This run uses the IHP SG13G2 PDK with a modified .lib file. The gates' delay, capacitance and power values were changed, so the results differ from those of the original IHP SG13G2. The other PDK files (.lef, .gds, wire RC) are unchanged.

**src/rtl/fan_ctrl_pkg.sv**
```systemverilog
// Types and constants shared between the ADC sampler and the fan controller.
// Holds the conversion FSM encoding and the default averaged-sample width.
package fan_ctrl_pkg;

  localparam int ADC_BITWIDTH_DEFAULT = 4;

  typedef enum logic [2:0] {
    ST_IDLE     = 3'd0,
    ST_CS_SETUP = 3'd1,
    ST_SHIFT    = 3'd2,
    ST_CS_HOLD  = 3'd3,
    ST_ACCUM    = 3'd4
  } adc_state_t;

endpackage

```
**src/rtl/adc_spi_sampler_if.sv**
```systemverilog
// Start/done handshake between the sampler's averaging logic and its SPI shift engine.
// The master starts conversions; the slave reports busy, done and the received word.
interface adc_spi_sampler_if #(
  parameter int SPI_BITWIDTH = 8
) ();

  logic                    start;
  logic                    busy;
  logic                    done;
  logic [SPI_BITWIDTH-1:0] data;

  modport master (output start, input busy, done, data);
  modport slave  (input start, output busy, done, data);

endinterface

```
**src/rtl/spi_rx_shifter.sv**
```systemverilog
// SPI read engine: chip-select setup, SPI_BITWIDTH SCLK periods sampling MISO MSB first,
// chip-select hold, then a one-cycle ACCUM state that presents the word as done.
module spi_rx_shifter
  import fan_ctrl_pkg::*;
#(
  parameter int SPI_BITWIDTH = 8,
  parameter int CLK_DIV      = 4
) (
  input  logic                     clk_i,
  input  logic                     rst_i,
  input  logic                     clk_en_i,
  input  logic                     spi_miso_i,
  output logic                     spi_cs_n_o,
  output logic                     spi_sclk_o,
  adc_spi_sampler_if.slave         rx
);

  localparam int DW = $clog2(CLK_DIV + 1);
  localparam int HW = $clog2(2 * SPI_BITWIDTH + 1);
  localparam logic [DW-1:0] DIV_LAST  = DW'(CLK_DIV - 1);
  localparam logic [HW-1:0] HALF_LAST = HW'(2 * SPI_BITWIDTH - 1);

  adc_state_t              state_q, state_d;
  logic [DW-1:0]           div_q, div_d;
  logic [HW-1:0]           half_q, half_d;
  logic                    sclk_q, sclk_d;
  logic [SPI_BITWIDTH-1:0] shift_q, shift_d;
  logic                    div_last;

  // NOTE: every always_comb output gets a default first so no path leaves it unassigned (no latch).
  always_comb begin
    state_d  = state_q;
    div_d    = div_q;
    half_d   = half_q;
    sclk_d   = sclk_q;
    shift_d  = shift_q;
    div_last = (div_q == DIV_LAST);
    if (clk_en_i) begin
      unique case (state_q)
        ST_IDLE: begin
          if (rx.start) begin
            state_d = ST_CS_SETUP;
            div_d   = '0;
          end
        end
        ST_CS_SETUP: begin
          div_d = div_last ? '0 : div_q + 1'b1;
          if (div_last) begin
            state_d = ST_SHIFT;
            half_d  = '0;
          end
        end
        ST_SHIFT: begin
          div_d = div_last ? '0 : div_q + 1'b1;
          if (div_last) begin
            sclk_d = ~sclk_q;
            // Sample on the rising SCLK edge; the ADC updates MISO on the falling edge.
            if (!sclk_q) shift_d = SPI_BITWIDTH'({shift_q, spi_miso_i});
            if (half_q == HALF_LAST) state_d = ST_CS_HOLD;
            else                     half_d  = half_q + 1'b1;
          end
        end
        ST_CS_HOLD: begin
          div_d = div_last ? '0 : div_q + 1'b1;
          if (div_last) state_d = ST_ACCUM;
        end
        ST_ACCUM: state_d = ST_IDLE;
        default:  state_d = ST_IDLE;
      endcase
    end
  end

  // NOTE: sequential state uses non-blocking assignments so all flops update together.
  always_ff @(posedge clk_i) begin
    if (rst_i) begin
      state_q <= ST_IDLE;
      div_q   <= '0;
      half_q  <= '0;
      sclk_q  <= 1'b0;
      shift_q <= '0;
    end else begin
      state_q <= state_d;
      div_q   <= div_d;
      half_q  <= half_d;
      sclk_q  <= sclk_d;
      shift_q <= shift_d;
    end
  end

  assign spi_sclk_o = sclk_q;
  assign spi_cs_n_o = !(state_q inside {ST_CS_SETUP, ST_SHIFT, ST_CS_HOLD});
  assign rx.busy    = (state_q != ST_IDLE);
  assign rx.done    = (state_q == ST_ACCUM);
  assign rx.data    = shift_q;

endmodule

```
**src/rtl/adc_spi_sampler.sv**
```systemverilog
// Periodic serial-ADC sampler: an interval counter requests conversions, the SPI engine
// reads them, and 2^AVG_LOG2 results are summed and truncated into ADC_value_o.
module adc_spi_sampler
  import fan_ctrl_pkg::*;
#(
  parameter int ADC_BITWIDTH    = ADC_BITWIDTH_DEFAULT,
  parameter int SPI_BITWIDTH    = 8,
  parameter int CLK_DIV         = 4,
  parameter int SAMPLE_INTERVAL = 50000,
  parameter int AVG_LOG2        = 2
) (
  input  logic                    clk_i,
  input  logic                    rst_i,
  input  logic                    clk_en_i,
  input  logic                    spi_miso_i,
  output logic                    spi_cs_n_o,
  output logic                    spi_sclk_o,
  output logic [ADC_BITWIDTH-1:0] ADC_value_o,
  output logic                    ADC_valid_o,
  output logic                    busy_o
);

  localparam int AW = SPI_BITWIDTH + AVG_LOG2;
  localparam int IW = $clog2(SAMPLE_INTERVAL + 1);
  localparam int CW = AVG_LOG2 + 1;
  localparam logic [IW-1:0] INT_LAST  = IW'(SAMPLE_INTERVAL - 1);
  localparam logic [CW-1:0] CONV_LAST = CW'((1 << AVG_LOG2) - 1);

  adc_spi_sampler_if #(.SPI_BITWIDTH(SPI_BITWIDTH)) rx_if ();

  spi_rx_shifter #(
    .SPI_BITWIDTH(SPI_BITWIDTH),
    .CLK_DIV     (CLK_DIV)
  ) u_shifter (
    .clk_i      (clk_i),
    .rst_i      (rst_i),
    .clk_en_i   (clk_en_i),
    .spi_miso_i (spi_miso_i),
    .spi_cs_n_o (spi_cs_n_o),
    .spi_sclk_o (spi_sclk_o),
    .rx         (rx_if.slave)
  );

  logic [IW-1:0]           int_q, int_d;
  logic                    req_q, req_d;
  logic [AW-1:0]           acc_q, acc_d;
  logic [CW-1:0]           conv_q, conv_d;
  logic [ADC_BITWIDTH-1:0] value_q, value_d;
  logic                    valid_q, valid_d;
  logic                    wrap, accept, update;
  logic [AW-1:0]           acc_sum;

  always_comb begin
    int_d   = int_q;
    acc_d   = acc_q;
    conv_d  = conv_q;
    value_d = value_q;
    update  = 1'b0;
    wrap    = clk_en_i && (int_q == INT_LAST);
    accept  = clk_en_i && req_q && !rx_if.busy;
    acc_sum = acc_q + AW'(rx_if.data);
    if (clk_en_i) int_d = wrap ? '0 : int_q + 1'b1;
    // A wrap during a conversion keeps (or coalesces into) the pending request.
    req_d = wrap || (req_q && !accept);
    if (clk_en_i && rx_if.done) begin
      if (conv_q == CONV_LAST) begin
        value_d = acc_sum[AW-1 -: ADC_BITWIDTH];
        acc_d   = '0;
        conv_d  = '0;
        update  = 1'b1;
      end else begin
        acc_d  = acc_sum;
        conv_d = conv_q + 1'b1;
      end
    end
    // The pulse waits for the next enabled cycle so it is never masked by clk_en_i.
    valid_d = clk_en_i ? update : valid_q;
  end

  always_ff @(posedge clk_i) begin
    if (rst_i) begin
      int_q   <= '0;
      req_q   <= 1'b0;
      acc_q   <= '0;
      conv_q  <= '0;
      value_q <= '0;
      valid_q <= 1'b0;
    end else begin
      int_q   <= int_d;
      req_q   <= req_d;
      acc_q   <= acc_d;
      conv_q  <= conv_d;
      value_q <= value_d;
      valid_q <= valid_d;
    end
  end

  assign rx_if.start = req_q;
  assign ADC_value_o = value_q;
  assign ADC_valid_o = valid_q && clk_en_i;
  assign busy_o      = rx_if.busy;

endmodule
```
**config.mk**
```make
export PLATFORM = ihp-sg13g2
export DESIGN_NAME = adc_spi_sampler
export DESIGN_NICKNAME = d
export VERILOG_FILES = /design/src/rtl/fan_ctrl_pkg.sv /design/src/rtl/adc_spi_sampler_if.sv /design/src/rtl/spi_rx_shifter.sv /design/src/rtl/adc_spi_sampler.sv
export SDC_FILE = /design/constraint.sdc
export NUM_CORES = 1
export LEC_CHECK = 0
export ABC_CLOCK_PERIOD_IN_PS = 1200
export BUFFER_PORTS_ARGS = -buffer_cell sg13g2_buf_2
export CAP_MARGIN = 10
export CORE_ASPECT_RATIO = 0.7
export CORE_MARGIN = 20
export CORE_UTILIZATION = 47
export DETAILED_ROUTE_END_ITERATION = 6
export LIB_FILES = /design/modified/sg13g2_stdcell_typ_1p20V_25C.lib
export PLACE_DENSITY = 0.65
export SYNTH_ARGS = -nofsm -noshare
export SYNTH_HDL_FRONTEND = slang
export SYNTH_HIERARCHICAL = 1
export SYNTH_SLANG_ARGS = --single-unit
```
**constraint.sdc**
```tcl
create_clock -name clk_i -period 1.2 [get_ports clk_i]
set_input_delay 0.24 -clock clk_i [delete_from_list [all_inputs] [get_ports clk_i]]
set_output_delay 0.24 -clock clk_i [all_outputs]
set_load 0.005 [all_outputs]
```
**ihp-sg13g2_excerpts/config.mk**
```make
# From ihp-sg13g2/config.mk (excerpt)
# A value set with ?= is a default, which the design's own settings replace.
export DONT_USE_CELLS += \
sg13g2_lgcp_1 \
sg13g2_sighold \
sg13g2_slgcp_1 \
sg13g2_dfrbp_2
export MIN_ROUTING_LAYER    ?= Metal2
export MAX_ROUTING_LAYER    ?= Metal5
```
**ihp-sg13g2_excerpts/tech.lef**
```lef
# From ihp-sg13g2/lef/sg13g2_tech.lef (excerpt)
LAYER Metal1
  TYPE ROUTING ;
  DIRECTION HORIZONTAL ;
  PITCH 0.42 ;
  WIDTH 0.16 ;
END Metal1
LAYER Metal2
  TYPE ROUTING ;
  DIRECTION VERTICAL ;
  PITCH 0.48 ;
  WIDTH 0.20 ;
END Metal2
LAYER Metal3
  TYPE ROUTING ;
  DIRECTION HORIZONTAL ;
  PITCH 0.42 ;
  WIDTH 0.20 ;
END Metal3
LAYER Metal4
  TYPE ROUTING ;
  DIRECTION VERTICAL ;
  PITCH 0.48 ;
  WIDTH 0.20 ;
END Metal4
LAYER Metal5
  TYPE ROUTING ;
  DIRECTION HORIZONTAL ;
  PITCH 0.42 ;
  WIDTH 0.20 ;
END Metal5
# From ihp-sg13g2/lef/sg13g2_stdcell.lef (excerpt)
SITE CoreSite
  CLASS CORE ;
  SIZE 0.48 BY 3.78 ;
END CoreSite
```
**ihp-sg13g2_excerpts/setRC.tcl**
```tcl
# From ihp-sg13g2/setRC.tcl (excerpt)
# kohm/um and pF/um, for estimates until the routed wires are extracted.
set_layer_rc -layer Metal2 -resistance 2.53519E-03 -capacitance 1.69121E-04
set_layer_rc -layer Metal3 -resistance 1.54329E-03 -capacitance 1.82832E-04
set_layer_rc -layer Metal4 -resistance 6.31424E-04 -capacitance 1.66454E-04
set_layer_rc -layer Metal5 -resistance 6.84051E-04 -capacitance 8.57431E-05
set_wire_rc -signal -resistance 2.07259E-03 -capacitance 1.73072E-04
set_wire_rc -clock -resistance 2.48603E-03 -capacitance 1.44812E-04
```
**ihp-sg13g2_excerpts/modified/cells.lib**
```liberty
/* modified .lib (not the original values) */
/* An excerpt, not the whole library; the values are the modified ones that the flow read. Cells:
   for some kinds of gate, the type with the most total area after synthesis of the first run. It
   also covers part of the worst setup path after layout of the first run. Delay tables are given
   for some arcs of that path, cut to the rows and columns near its slews and loads. Of an arc's
   conditions, only those that set its delay on the path are kept. Further tables are examples, with
   their first few index points only. Other cells, attributes and tables are omitted. */
/* /design/modified/sg13g2_stdcell_typ_1p20V_25C.lib (modified) */
library (sg13g2_stdcell_typ_1p20V_25C) {
  delay_model : table_lookup;
  capacitive_load_unit (1,pf);
  leakage_power_unit : "1pW";
  time_unit : "1ns";
  voltage_unit : "1V";
  nom_voltage : 1.2;
  power_lut_template (POWER_7x7ds1) {
    variable_1 : input_transition_time;
    variable_2 : total_output_net_capacitance;
  }
  lu_table_template (TIMING_DELAY_7x7ds1) {
    variable_1 : input_net_transition;
    variable_2 : total_output_net_capacitance;
  }
  power_lut_template (passive_POWER_7x1ds1) {
    variable_1 : input_transition_time;
  }
  cell (sg13g2_a21oi_1) {
    area : 9.072;
    cell_leakage_power : 60.6728;
    pin (Y) {
      direction : "output";
      function : "!((A1*A2)+B1)";
      timing () {
        related_pin : "A1";
        timing_sense : negative_unate;
        timing_type : combinational;
        cell_rise (TIMING_DELAY_7x7ds1) {
          index_1 ("0.0186, 0.0966, 0.174");
          index_2 ("0.001, 0.0234");
          values ( \
            "0.0290843, 0.110796", \
            "0.0450416, 0.13092", \
            "0.0537767, 0.14784" \
          );
        }
      }
      internal_power () {
        related_pin : "B1";
        rise_power (POWER_7x7ds1) {
          index_1 ("0.0186, 0.0966, 0.174");
          index_2 ("0.001, 0.0234, 0.039");
          values ( \
            "0.00174178, 0.0020893, 0.00205724", \
            "0.00169561, 0.00189601, 0.00193331", \
            "0.00181521, 0.00183655, 0.00188277" \
          );
        }
      }
    }
    pin (A1) {
      direction : "input";
      capacitance : 0.00253169;
    }
    pin (A2) {
      direction : "input";
      capacitance : 0.00256157;
    }
    pin (B1) {
      direction : "input";
      capacitance : 0.00241776;
    }
  }
  cell (sg13g2_and2_1) {
    area : 9.072;
    cell_leakage_power : 68.805;
    pin (X) {
      direction : "output";
      function : "(A*B)";
    }
    pin (A) {
      direction : "input";
      capacitance : 0.00190692;
    }
    pin (B) {
      direction : "input";
      capacitance : 0.00190209;
    }
  }
  cell (sg13g2_and4_1) {
    area : 14.5152;
    pin (X) {
      direction : "output";
      function : "(A*B*C*D)";
      timing () {
        related_pin : "B";
        timing_sense : positive_unate;
        timing_type : combinational;
        cell_rise (TIMING_DELAY_7x7ds1) {
          index_1 ("0.0186, 0.0966, 0.174");
          index_2 ("0.001, 0.0234");
          values ( \
            "0.136514, 0.225553", \
            "0.168039, 0.257383", \
            "0.193199, 0.284106" \
          );
        }
      }
    }
    pin (A) {
      direction : "input";
      capacitance : 0.00177733;
    }
    pin (B) {
      direction : "input";
      capacitance : 0.00187184;
    }
    pin (C) {
      direction : "input";
      capacitance : 0.00186839;
    }
    pin (D) {
      direction : "input";
      capacitance : 0.00187436;
    }
  }
  cell (sg13g2_buf_1) {
    area : 7.2576;
    cell_leakage_power : 66.1902;
    pin (X) {
      direction : "output";
      function : "A";
      timing () {
        related_pin : "A";
        timing_sense : positive_unate;
        timing_type : combinational;
        cell_fall (TIMING_DELAY_7x7ds1) {
          index_1 ("0.0186, 0.0966, 0.174");
          index_2 ("0.001, 0.0234");
          values ( \
            "0.030038, 0.0614979", \
            "0.0487243, 0.0810175", \
            "0.06009, 0.0931745" \
          );
        }
      }
    }
    pin (A) {
      direction : "input";
      capacitance : 0.00172018;
    }
  }
  cell (sg13g2_dfrbpq_1) {
    area : 48.9888;
    cell_leakage_power : 336.941;
    pin (Q) {
      direction : "output";
      function : "IQ";
      timing () {
        related_pin : "CLK";
        timing_sense : non_unate;
        timing_type : rising_edge;
        cell_rise (TIMING_DELAY_7x7ds1) {
          index_1 ("0.0186, 0.0966");
          index_2 ("0.001, 0.0234");
          values ( \
            "0.121923, 0.172814", \
            "0.151229, 0.202568" \
          );
        }
      }
    }
    pin (CLK) {
      direction : "input";
      capacitance : 0.00232653;
      internal_power () {
        rise_power (passive_POWER_7x1ds1) {
          index_1 ("0.0186, 0.0966");
          values ( \
            "0.00740136, 0.00714254" \
          );
        }
      }
    }
    pin (D) {
      direction : "input";
      capacitance : 0.00119248;
    }
    pin (RESET_B) {
      direction : "input";
      capacitance : 0.00427279;
    }
    ff (IQ,IQN) {
      clear : "RESET_B'";
      clocked_on : "CLK";
      next_state : "D";
    }
  }
  cell (sg13g2_inv_1) {
    area : 5.4432;
    cell_leakage_power : 28.3514;
    pin (Y) {
      direction : "output";
      function : "!(A)";
      timing () {
        related_pin : "A";
        timing_sense : negative_unate;
        timing_type : combinational;
        cell_rise (TIMING_DELAY_7x7ds1) {
          index_1 ("0.0186, 0.0966, 0.174");
          index_2 ("0.001, 0.0234, 0.039");
          values ( \
            "0.0129558, 0.053485, 0.0807263", \
            "0.025095, 0.0802488, 0.108575", \
            "0.0311594, 0.101449, 0.133079" \
          );
        }
      }
    }
    pin (A) {
      direction : "input";
      capacitance : 0.0026954;
    }
  }
  cell (sg13g2_mux2_1) {
    area : 18.144;
    cell_leakage_power : 152.73;
    pin (X) {
      direction : "output";
      function : "(!S*A0)+(S*A1)";
      timing () {
        related_pin : "A0";
        timing_sense : positive_unate;
        timing_type : combinational;
        cell_rise (TIMING_DELAY_7x7ds1) {
          index_1 ("0.0186, 0.0966");
          index_2 ("0.001, 0.0234");
          values ( \
            "0.0451022, 0.0854183", \
            "0.0653764, 0.105882" \
          );
        }
      }
    }
    pin (A0) {
      direction : "input";
      capacitance : 0.00308641;
    }
    pin (A1) {
      direction : "input";
      capacitance : 0.00320192;
    }
    pin (S) {
      direction : "input";
      capacitance : 0.00560584;
    }
  }
  cell (sg13g2_nand2_1) {
    area : 7.2576;
    cell_leakage_power : 50.3723;
    pin (Y) {
      direction : "output";
      function : "!(A*B)";
    }
    pin (A) {
      direction : "input";
      capacitance : 0.00227988;
    }
    pin (B) {
      direction : "input";
      capacitance : 0.00235271;
    }
  }
  cell (sg13g2_nand4_1) {
    area : 10.8864;
    pin (Y) {
      direction : "output";
      function : "!(A*B*C*D)";
      timing () {
        related_pin : "D";
        timing_sense : negative_unate;
        timing_type : combinational;
        cell_fall (TIMING_DELAY_7x7ds1) {
          index_1 ("0.0186, 0.0966, 0.174");
          index_2 ("0.001, 0.0234");
          values ( \
            "0.0746607, 0.234801", \
            "0.0979146, 0.260987", \
            "0.11385, 0.282092" \
          );
        }
      }
    }
    pin (A) {
      direction : "input";
      capacitance : 0.00226811;
    }
    pin (B) {
      direction : "input";
      capacitance : 0.00237817;
    }
    pin (C) {
      direction : "input";
      capacitance : 0.00239297;
    }
    pin (D) {
      direction : "input";
      capacitance : 0.00236948;
    }
  }
  cell (sg13g2_nor2_1) {
    area : 7.2576;
    cell_leakage_power : 29.8525;
    pin (Y) {
      direction : "output";
      function : "!(A+B)";
      internal_power () {
        related_pin : "B";
        rise_power (POWER_7x7ds1) {
          index_1 ("0.0186, 0.0966, 0.174");
          index_2 ("0.001, 0.0234, 0.039");
          values ( \
            "0.00163174, 0.00193694, 0.00193878", \
            "0.00157081, 0.00175191, 0.00177786", \
            "0.00168337, 0.00173576, 0.00174966" \
          );
        }
      }
    }
    pin (A) {
      direction : "input";
      capacitance : 0.00301027;
    }
    pin (B) {
      direction : "input";
      capacitance : 0.00288987;
    }
  }
  cell (sg13g2_nor4_2) {
    area : 21.7728;
    pin (Y) {
      direction : "output";
      function : "!(A+B+C+D)";
      timing () {
        related_pin : "A";
        timing_sense : negative_unate;
        timing_type : combinational;
        cell_rise (TIMING_DELAY_7x7ds1) {
          index_1 ("0.0186, 0.0966, 0.174");
          index_2 ("0.001, 0.0468");
          values ( \
            "0.102308, 0.355225", \
            "0.125727, 0.37915", \
            "0.141049, 0.397122" \
          );
        }
      }
    }
    pin (A) {
      direction : "input";
      capacitance : 0.00570129;
    }
    pin (B) {
      direction : "input";
      capacitance : 0.00565999;
    }
    pin (C) {
      direction : "input";
      capacitance : 0.00561534;
    }
    pin (D) {
      direction : "input";
      capacitance : 0.00547863;
    }
  }
  cell (sg13g2_o21ai_1) {
    area : 9.072;
    cell_leakage_power : 73.4512;
    pin (Y) {
      direction : "output";
      function : "!((A1+A2)*B1)";
      timing () {
        related_pin : "A1";
        timing_sense : negative_unate;
        timing_type : combinational;
        cell_rise (TIMING_DELAY_7x7ds1) {
          index_1 ("0.0186, 0.0966");
          index_2 ("0.001, 0.0234, 0.039");
          values ( \
            "0.0621626, 0.207973, 0.307815", \
            "0.0886739, 0.23811, 0.338215" \
          );
        }
      }
    }
    pin (A1) {
      direction : "input";
      capacitance : 0.00330412;
    }
    pin (A2) {
      direction : "input";
      capacitance : 0.00327379;
    }
    pin (B1) {
      direction : "input";
      capacitance : 0.00314544;
    }
  }
  cell (sg13g2_or2_1) {
    area : 9.072;
    cell_leakage_power : 50.5538;
    pin (X) {
      direction : "output";
      function : "(A+B)";
      timing () {
        related_pin : "A";
        timing_sense : positive_unate;
        timing_type : combinational;
        cell_rise (TIMING_DELAY_7x7ds1) {
          index_1 ("0.0186, 0.0966, 0.174");
          index_2 ("0.001, 0.0234");
          values ( \
            "0.0411477, 0.0893089", \
            "0.0682772, 0.11682", \
            "0.0857728, 0.134951" \
          );
        }
      }
    }
    pin (A) {
      direction : "input";
      capacitance : 0.00204906;
    }
    pin (B) {
      direction : "input";
      capacitance : 0.00190661;
    }
  }
  cell (sg13g2_tiehi) {
    area : 7.2576;
    cell_leakage_power : 39.4849;
    pin (L_HI) {
      direction : "output";
      function : "1";
    }
  }
  cell (sg13g2_xnor2_1) {
    area : 14.5152;
    cell_leakage_power : 130.494;
    pin (Y) {
      direction : "output";
      function : "!(A^B)";
      timing () {
        related_pin : "B";
        timing_sense : positive_unate;
        timing_type : combinational;
        when : "A";
        cell_fall (TIMING_DELAY_7x7ds1) {
          index_1 ("0.0186, 0.0966, 0.174");
          index_2 ("0.001, 0.0234");
          values ( \
            "0.0762563, 0.172981", \
            "0.110195, 0.209478", \
            "0.132233, 0.232742" \
          );
        }
      }
    }
    pin (A) {
      direction : "input";
      capacitance : 0.00528448;
    }
    pin (B) {
      direction : "input";
      capacitance : 0.00478301;
    }
  }
}
```
Results with the modified .lib:
# ---- Word level (Yosys, flattened, before mapping)
# Index checks and enable logic that the tools add are counted.
dict set report word_totals {
  reg_bits 55
  elab_cells 71
}
dict set report classes {
  reduce_logical 22
  bitwise_logic 1
  eq_ne 14
  mux 18
  addsub 5
}
# operator count
set op_table {}
lappend op_table {{2-to-1 mux 3 bit} 8}
lappend op_table {{adder 16 x 1 -> 16 bit (second input constant)} 1}
lappend op_table {{== test 16 bit (second input constant)} 1}
lappend op_table {{2-to-1 mux 16 bit} 1}
lappend op_table {{2-to-1 mux 5 bit} 3}
lappend op_table {{== test 3 x 2 -> 1 bit (second input constant)} 4}
lappend op_table {{case mux 3 bit (4 select lines)} 1}
lappend op_table {{adder 10 x 8 -> 10 bit} 1}
lappend op_table {{2-to-1 mux 10 bit} 1}
lappend op_table {{case mux 5 bit (2 select lines)} 1}
lappend op_table {{inequality test 2 x 1 -> 1 bit (second input constant)} 4}
lappend op_table {{adder 3 x 1 -> 3 bit (second input constant)} 2}
lappend op_table {{logical AND 1 bit} 6}
lappend op_table {{case mux 3 bit (2 select lines)} 1}
lappend op_table {{AND reduction 3 bit} 2}
lappend op_table {{AND reduction 6 bit} 1}
lappend op_table {{nonzero test 3 bit} 2}
lappend op_table {{adder 5 x 1 -> 5 bit (second input constant)} 1}
lappend op_table {{== test 5 x 4 -> 1 bit (second input constant)} 1}
lappend op_table {{AND reduction 5 bit} 1}
lappend op_table {{inequality test 2 bit (second input constant)} 2}
lappend op_table {{AND reduction 4 bit} 1}
lappend op_table {{nonzero test 2 bit} 2}
lappend op_table {{== test 3 x 1 -> 1 bit (second input constant)} 1}
lappend op_table {{8 further kinds} 11}

# ---- Logic depth before layout (Yosys ltp)
# Gate-level depths: netlist of the first run.
dict set report logic_depth {
  ltp_word 6
  depth_mapped 9
  ltp_nobuf 7
}

# ---- Modules after synthesis
# Netlist of the first run, hierarchy kept.
# module seq_area_each_um2 area_per_inst_um2 n_inst cells_per_inst
set modules_own_cells {}
lappend modules_own_cells {adc_spi_sampler 1714.6 3917.1 1 264}
lappend modules_own_cells {spi_rx_shifter 979.8 2030.3 1 125}

# ---- Worst setup path after synthesis of the first run
# Ideal clock, no wire load.
dict set report synth_path {
  kind {in2reg}
  start {input port clk_en_i}
  end {register int_q[15]}
  required_ns 1.107
  t_arrival_ns 0.985
  slack_ns 0.122
  setup_ns 0.093
  cell_stages 7
  path_buffers 1
  cell_sequence {buf_16 -> and4_1 -> nand4_1 -> nor4_2 -> nand2_2 -> xnor2_1 -> nor2_2}
}
dict set report synth_via {
  elab_chain_len 2
}
# element line
set synth_rtl {}
lappend synth_rtl {{from (decl)} adc_spi_sampler.sv:14} ;# input logic clk_en_i,
lappend synth_rtl {{logical AND 1 bit} adc_spi_sampler.sv:59} ;# wrap = clk_en_i && (int_q == INT_LAST);
lappend synth_rtl {{2-to-1 mux 16 bit} adc_spi_sampler.sv:62} ;# if (clk_en_i) int_d = wrap ? '0 : int_q + 1'b1;
lappend synth_rtl {{to (signal assigned)} adc_spi_sampler.sv:89} ;# int_q <= int_d;
lappend synth_rtl {{to (decl)} adc_spi_sampler.sv:44} ;# logic [IW-1:0] int_q, int_d;
# Several ways; a longest one is shown, not always the timed one.
# A chain may end at the register's enable or synchronous reset.

# ---- Worst setup path in the final report of the first run
dict set report layout_path {
  start {register int_q[0]}
  end {register int_q[15]}
}
dict set report layout_via {
  elab_chain_len 3
  elab_cells_between_ends 4
  classes_between {add/sub (1); eq/ne (1); mux (1); reduce/logical (1)}
}
# element line
set layout_rtl {}
lappend layout_rtl {{branches (longest 2 deep; another with adder 16 x 1 -> 16 bit)} --}
lappend layout_rtl {{2-to-1 mux 16 bit *} adc_spi_sampler.sv:62}
# Mark *: on every way between the ends.

# ---- Cells and area after synthesis of the first run, for the excerpt's cell types
# lib_cell count total_area_um2
set synth_cell_usage {}
lappend synth_cell_usage {dfrbpq_1 55 2694.4}
lappend synth_cell_usage {nor2_1 41 297.6}
lappend synth_cell_usage {a21oi_1 29 263.1}
lappend synth_cell_usage {nand2_1 36 261.3}
lappend synth_cell_usage {xnor2_1 17 246.8}
lappend synth_cell_usage {o21ai_1 22 199.6}
lappend synth_cell_usage {nand4_1 14 152.4}
lappend synth_cell_usage {inv_1 27 147.0}
lappend synth_cell_usage {mux2_1 8 145.2}
lappend synth_cell_usage {and2_1 9 81.6}
lappend synth_cell_usage {buf_1 11 79.8}
lappend synth_cell_usage {nor4_2 3 65.3}
lappend synth_cell_usage {or2_1 7 63.5}
lappend synth_cell_usage {and4_1 1 14.5}
lappend synth_cell_usage {tiehi 2 14.5}
lappend synth_cell_usage {{types not in the excerpt (22)} 107 1220.9}
lappend synth_cell_usage {{all cells} 389 5947.4}

# ---- Worst setup path after layout of the first run, arc by arc
# Loads are pin plus wire capacitance. Wire resistance can move a delay away from a plain table lookup.
dict set report layout_path_start {
  kind {reg2reg}
  launch_clk_at_ns 0.1171
}
# lib_cell arc edges wire_delay_in_ns in_slew_ns fanout output_load_pF cell_delay_ns out_arrival_ns
set layout_path_arcs {}
lappend layout_path_arcs {dfrbpq_1 {CLK to Q} {rise to rise} 0.0000 0.0255 4 0.0173 0.1615 0.2787}
lappend layout_path_arcs {and4_1 {B to X} {rise to rise} 0.0002 0.0610 3 0.0118 0.1966 0.4755}
lappend layout_path_arcs {nand4_1 {D to Y} {rise to fall} 0.0001 0.0756 1 0.0036 0.1103 0.5860}
lappend layout_path_arcs {buf_1 {A to X} {fall to fall} 0.0000 0.0731 3 0.0148 0.0627 0.6487}
lappend layout_path_arcs {nor4_2 {A to Y} {fall to rise} 0.0001 0.0313 2 0.0111 0.1618 0.8106}
lappend layout_path_arcs {nand2_2 {B to Y} {rise to fall} 0.0001 0.1420 1 0.0058 0.0703 0.8810}
lappend layout_path_arcs {xnor2_1 {B to Y} {fall to fall} 0.0000 0.0383 1 0.0072 0.1118 0.9928}
lappend layout_path_arcs {nor2_2 {B to Y} {fall to rise} 0.0001 0.0648 1 0.0020 0.0429 1.0358}
dict set report layout_capture {
  t_arrival_ns 1.0358
  required_ns 1.2246
  slack_ns 0.1888
}

Results with the modified .lib:
==> results of run 1 <==
-- final cells by class --
class                      count  share of cell area (%)
multi-input combinational    288                   44.23
sequential                    55                   41.16
tie                           55                   6.098
timing repair buffer          35                   4.185
inverter                      27                   2.245
clock buffer                   9                   1.996
clock inverter                 1                 0.08315
-- worst paths after layout --
path	endpoint	slack (ps)	depth (start not counted)
max	int_q[15]	190	7
max reg2reg	int_q[15]	190	7
min reg2reg	u_shifter/div_q[2]	210	2
min	u_shifter/div_q[2]	210	2
-- stage by stage --
step	worst slack, ps	total power [uW]
detailed placement	75.72	1790
floorplan	121.8	1768
finish	188.8	2324
CTS	171.2	2361
global placement	97.14	1787
global route	77.88	2439
-- cell usage in the layout (no fill, tap or decap), drive strengths merged --
cell / n
nand2: 37
o21ai: 22
and2: 9
nor4: 10
buf: 44
nor2: 43
or4: 2
nor2b: 11
a21o: 8
nand3: 18
inv: 28
tiehi: 55
a21oi: 29
a22oi: 5
dfrbpq: 55
mux2: 8
and4: 1
or3: 4
nor3: 17
or2: 7
and3: 2
nand2b: 8
nand3b: 5
nand4: 14
xnor2: 17
a221oi: 5
xor2: 6
-- per-layer routing --
metal	global-route usage [%]	vias up	part of all wire, %
Metal5	0	-	0
Metal4	0.1191	0	1.6
Metal3	10.61	29	51
Metal2	12.13	1179	47
Metal1	-	1488	-
-- flip-flops by register name, summed over array words and instances (netlist names) --
name	cells
int_q	16
acc_q	10
u_shifter/rx.data	8
u_shifter/half_q	5
ADC_value_o	4
conv_q	3
u_shifter/div_q	3
u_shifter/state_q	3
req_q	1
u_shifter/spi_sclk_o	1
valid_q	1
-- power groups by stage --
stage | registers [uW] | clock network (uW) | logic (uW)
after CTS | 1690 | 585 | 81.7
after global routing | 1690 | 645 | 99.2
after global placement | 1710 | 0 | 79.9
after floorplan | 1700 | 0 | 66.1
after detailed placement | 1710 | 0 | 81.3
final | 1700 | 546 | 83.3
-- worst min-delay path, delay by kind of cell (launching register included) --
family / cells / cell delay [ps]
buf+inv: 1 / 20
flops: 1 / 140
simple gates: 1 / 30
-- cells by family (layout without fill, tap and decap cells) --
group,count (synthesis),after routing
buffers and inverters,44,72
muxes,8,8
xor gates and xnor gates,23,23
and+or+nand+nor,188,188
AOI/OAI and AO/OA,69,69
DFF,55,55
other,2,55
==> metrics.txt, run 1 <==
Critical Path Max Stage Delay around 200 ps; Clock Path Buffers 2; Max Fclk roughly 990 MHz; Largest delay share family, worst path simple AND/OR/NAND/NOR gates; count leader, synth dfrbpq_1; setup bufs post-CTS 0; area leader, netlist dfrbpq_1; leakage power total roughly 0.24 uW; Flop pwr share between 70% and 80%; vias in the first global route around 2800; Routed Antenna Nets 0; CTS clk-pin slew, worst paths ~30 ps; data arrival time of the worst path about 1000 ps; Setup Viol. Count Final 0; min Tclk post-route roughly 1000 ps; FILL cells around 700; Routed Metal2 length about 4300 microns; chip height between 100 and 150 microns; max-cap violation count 0; Sink Count 55; hold_buf cts 0; Critical R2R Launch int_q[0]; area post-placement roughly 6400 sq um; Sw Share between 10% and 20%; Area Growth Syn to Fin 10.07%; Remaining DRCs 0; Clock Latency Late Sink 120 ps; routed length per instance between 15 and 20 microns; initial antenna violation count 0; Slowest-stage cell, CP and4_1; Worst Path Required between 1000 and 1500 ps; Vias about 2700; root buffer cell buf_4; Slew @ Worst Pin roughly 190 ps; crit path launch int_q[0]; VDD IR-drop max 3.559 mV; Max FO, Critical Path 4; Seq/Total Area, Yosys between 40% and 50%; unrepaired setup endpoints after global routing no; WL Metal3 approximately 4700 microns; Worst Hold Slack a little over 200 ps; final net count between 400 and 500; GRT Util Overall ~5.7%; tap cells 0; detailed placement HPWL around 7100 microns; Slew HR slightly above 90%; Starting DRT DRC Count 127; crit-path cells and4_1 > nand4_1 > buf_1 > nor4_2 > nand2_2 > xnor2_1 > nor2_2; top cells by area, synth dfrbpq_1, nor2_1, a21oi_1, nand2_1, xnor2_1; die width between 150 and 200 microns; # placed instances between 400 and 500; largest family of logic cells by synthesized area simple AND/OR/NAND/NOR gates; mapped cell area around 5900 sq um; compound-cell area share of the yosys netlist 11.62%; Layout Utilization a little over half; row count 24; clk_skew 3.868 ps; GP Congestion roughly 0.46; worst hold path type reg -> reg; area of the multi-input gates 2896 sq um; Yosys cell types 37; Slew Viols, Final 0; Ys Warns 4; max-fanout violation count 0; Worst Setup Start Kind flop; min-delay src u_shifter/div_q[2]; Clock power frac 23.5%; CTS-repair resized insts 0; die footprint approximately 23000 sq um; XOR/XNOR Fraction of Synth Area roughly 5.6%; vias per inst between 5 and 6; CTS tree done; Top Ports 12; status completed; n_diodes 0; Most used DFF post-synth dfrbpq_1; Post-synth top cells dfrbpq_1, nor2_1, nand2_1; non-filler cells, final between 400 and 500; post-synthesis simple-gate area fraction 29.01%; H-Tree Depth 3; crit end category flop; mux share of post-synthesis cell area 2.441%; post-synthesis register bit count 55; Final TNS setup 0 ps; Initial Utilization 48.95%; overflow left after global routing 0; final instance area between 6000 and 7000 sq um; cts bufs inserted 9; final hold vios 0; share of layout cells above drive strength 1 6.383%; CORE AREA 12150 sq um; post-synth top area share between 40% and 50%; Synth Instances roughly 390; critical path class reg -> reg; # port buffers 11; Metal4 Routed Length between 100 and 150 microns; Psw roughly 440 uW; Reg area 2694 sq um; Gate power share under 10%; Mapped Avg Cell Area around 15 sq um; Pre-antenna DRT Iters 4; post-route clock period utilization a little over four fifths; WL final between 9000 and 10000 microns; CP bufs+invs 1; first-pass GRT wire length approximately 16000 microns; Power Dens Cells 355.0 nW/um^2; largest net degree at the start of global routing 9; Internal Pwr Total between 1500 and 2000 uW
No activity file was read; power rests on OpenSTA's default activity.
==> run 2: changes to the inputs <==
- ABC_AREA: default -> 1
- ABC_CLOCK_PERIOD_IN_PS: 1200 -> 830
- PLACE_DENSITY: 0.65 -> 0.68
- clock period: 1.2 -> 0.83 ns (I/O delays scaled with it)
Results with the modified .lib:
==> run 2 against run 1 <==
  * Via count grew 3.0%
  * Sequential share of layout area shrank 2.6 points
  * Synthesized cell count grew 4.4%
  * Worst setup slack lost 400 ps
  * The run now ends with setup timing unresolved
  * Area after synthesis shrank 7.2%
  * First-iteration DRC count shrank 26%
==> metrics.txt, run 2 <==
data arrival time of the worst path 1070 ps (+30 ps); max-fanout violation count 0 (unchanged); Metal3 global-route usage 10.30% (-0.31 points); Sink Count 55 (unchanged); Metal4 Routed Length 139 microns (-6.7%); failing checks setup timing; Top Ports 12 (unchanged); critical path class reg -> reg; compound-cell area share of the yosys netlist 14.63% (+3.0 points); die footprint 22150 sq um (-5.4%); top cells by area, synth dfrbpq_1, a21oi_1, inv_1, nand2_1, nor2_1; crit end category flop; GP Congestion 0.4727 (+3.5%); WL final 9318 microns (+1.2%); vias per inst 4.865 (-15%); # port buffers 11 (unchanged); area leader, netlist dfrbpq_1; chip height 130.7 microns (-2.6%); commonest non-fill, non-tap cell in the layout buf_1; count leader, synth inv_1; routed length per instance 16.32 microns (-17%); largest net degree at the start of global routing 9 (unchanged); final hold vios 0 (unchanged); Initial Utilization 49.15% (+0.20 points); Post-synth top cells inv_1, a21oi_1, nand2_1; vias in the first global route 2972 (+4.5%); detailed placement HPWL 6752 microns (-4.9%); Most used DFF post-synth dfrbpq_1; row count 23 (-4.2%); min Tclk post-route 1042 ps (+31.13 ps); commonest cells after routing, fill and taps aside buf_1, inv_1, tiehi; Biggest register int_q; Slew Viols, Final 0 (unchanged); Layout Utilization 62.50% (+8.6 points); GRT Util Overall 6.147% (+0.47 points); Slew HR 93.44% (+0.92 points); FILL cells 616 (-14%); Most Crowded Layer GR Metal2; worst hold path type in -> reg; Metal2 usage 14.77% (+2.6 points); post-synthesis simple-gate area fraction 25.02% (-4.0 points); Worst Setup Start Kind flop; final instance area 7016 sq um (+7.2%); CTS clk-pin slew, worst paths 30 ps (about the same); Max Fclk 959.4 MHz (-3.0%); post-route clock period utilization 125.6% (+41 points); die width 169.5 microns (-2.8%); total power 3466 uW (+49%); Synth Instances 406 (+4.4%); Routed Metal2 length 4988 microns (+15%); H-Tree Depth 3 (unchanged); mux share of post-synthesis cell area 0% (-2.4 points); Worst Path Required 860 ps (-360 ps); VDD IR-drop max 9.980 mV (+180%); mapped cell area 5518 sq um (-7.2%); CTS tree done; Mapped Avg Cell Area 13.59 sq um (-11%); Remaining DRCs 0 (unchanged); Max FO, Critical Path 3 (-1); clk_skew 4.584 ps (+0.7162 ps); Power Dens Cells 494.1 nW/um^2 (+39%); max-cap violation count 0 (unchanged); status finished with violations; Clock Path Buffers 2 (unchanged); Metal4 Track Usage GR 0% (-0.12 points); leakage power total 0.1869 uW (-22%); WL Metal3 4191 microns (-11%); final net count 570 (+20%); share of layout cells above drive strength 1 19.44% (+13 points); Clock Latency Late Sink 120 ps (about the same); Starting DRT DRC Count 94 (-26%); Slew @ Worst Pin 164.5 ps (-23.13 ps); Seq/Total Area, Yosys 48.83% (+3.5 points); overflow left after global routing 0 (unchanged); Largest register FFs 16 (unchanged); post-synthesis register bit count 55 (unchanged); Area Growth Syn to Fin 27.16%; hold_buf cts 0 (unchanged); setup ws final -212.4 ps (-401.1 ps); initial antenna violation count 0 (unchanged); n_diodes 0 (unchanged); XOR/XNOR Fraction of Synth Area 0.7892% (-4.8 points); cts bufs inserted 9 (unchanged); first-pass GRT wire length 16270 microns (+3.2%); Ys Warns 4 (unchanged); Pre-antenna DRT Iters 4 (unchanged); Routed Antenna Nets 0 (unchanged); Vias 2778 (+3.0%); tap cells 0 (unchanged); post-synth top area share 48.83% (+3.5 points); root buffer cell buf_4; largest family of logic cells by synthesized area simple AND/OR/NAND/NOR gates; CORE AREA 11230 sq um (-7.6%); Yosys cell types 31 (-16%); unrepaired setup endpoints after global routing yes; Setup Viol. Count Final 16 (+16); area post-placement 6505 sq um (+1.5%)
[run 2: cell types whose count changed after synthesis, sizes merged, moves of 8 or more]
cell,previous run,this run
a21oi,29,67
buf,17,7
nand4,14,1
nand2,37,61
xnor2,17,1
and2,9,0
inv,27,91
nand3,18,8
mux2,8,0
[run 2: logic make-up (layout without fill, tap and decap cells)]
group,Yosys count,count (layout)
simple gates,163,163
buf+inv,98,210
compound gates,85,85
flops,55,55
xor+xnor,3,3
other cells,2,55
[run 2: power by group]
group | internal [uW] | switching, uW
clock | 312 | 521
combinational | 54.5 | 143
sequential | 2430 | 7.97
total | 2790 | 672
[run 2: worst paths after layout]
kind | from | endpoint | slack, ps | cells after the start
setup / recovery | int_q[1] | int_q[14] | -210 | 13
hold / removal | spi_miso_i | u_shifter/rx.data[0] | 170 | 3
setup reg to reg | int_q[1] | int_q[14] | -210 | 13
hold reg to reg | int_q[15] | int_q[15] | 210 | 2
[run 2: per-stage QoR]
stage / hold slack, ps / setup slack (ps) / setup TNS (ps) / std cells
2_1_floorplan: 187.4 / -161.0 / -602.8 / 459
3_3_place_gp: 194.2 / -133.3 / -1019 / 532
3_5_place_dp: 198.9 / -181.3 / -1496 / 532
4_1_cts: 158.0 / -182.1 / -1737 / 592
5_1_grt: 158.9 / -319.2 / -2859 / 571
6_report: 165.3 / -212.4 / -1378 / 571
[run 2: final cells by class]
class	instances	area, sq um	area share (%)
Timing Repair Buffer	103	789.3	11.25
Sequential cell	55	2703	38.53
Clock buffer	15	174.2	2.483
Clock inverter	1	5.443	0.07758
Inverter	91	542.5	7.732
Multi-Input combinational cell	251	2402	34.24
Tie cell	55	399.2	5.689
[run 2: critical path, cell delays in order (launching register included)]
cell      delay [ps]
dfrbpq_2         140
nand2_2           40
nor2_2            60
nand4_1          100
nand3b_1         140
nor3_2           100
nand2_2           70
nor2_2            60
nand2_2           50
nor2b_2           60
inv_2             30
nand2b_2          20
nand3_1           50
inv_1             20
[run 2: layer usage]
metal	up-vias	part of all wire, %
Metal4	0	1.5
Metal5	-	0
Metal3	30	45
Metal2	1173	54
Metal1	1575	-
[run 2: what timing repair did]
| item | CTS | global route |
|---|---|---|
| hold endpoints to repair | 0 | 0 |
| setup buffers | 47 | 9 |
| endpoints found under the setup margin | 17 | 25 |
| resized for setup | 24 | 25 |
| gates cloned | 0 | 0 |
| pin swaps | 8 | 10 |
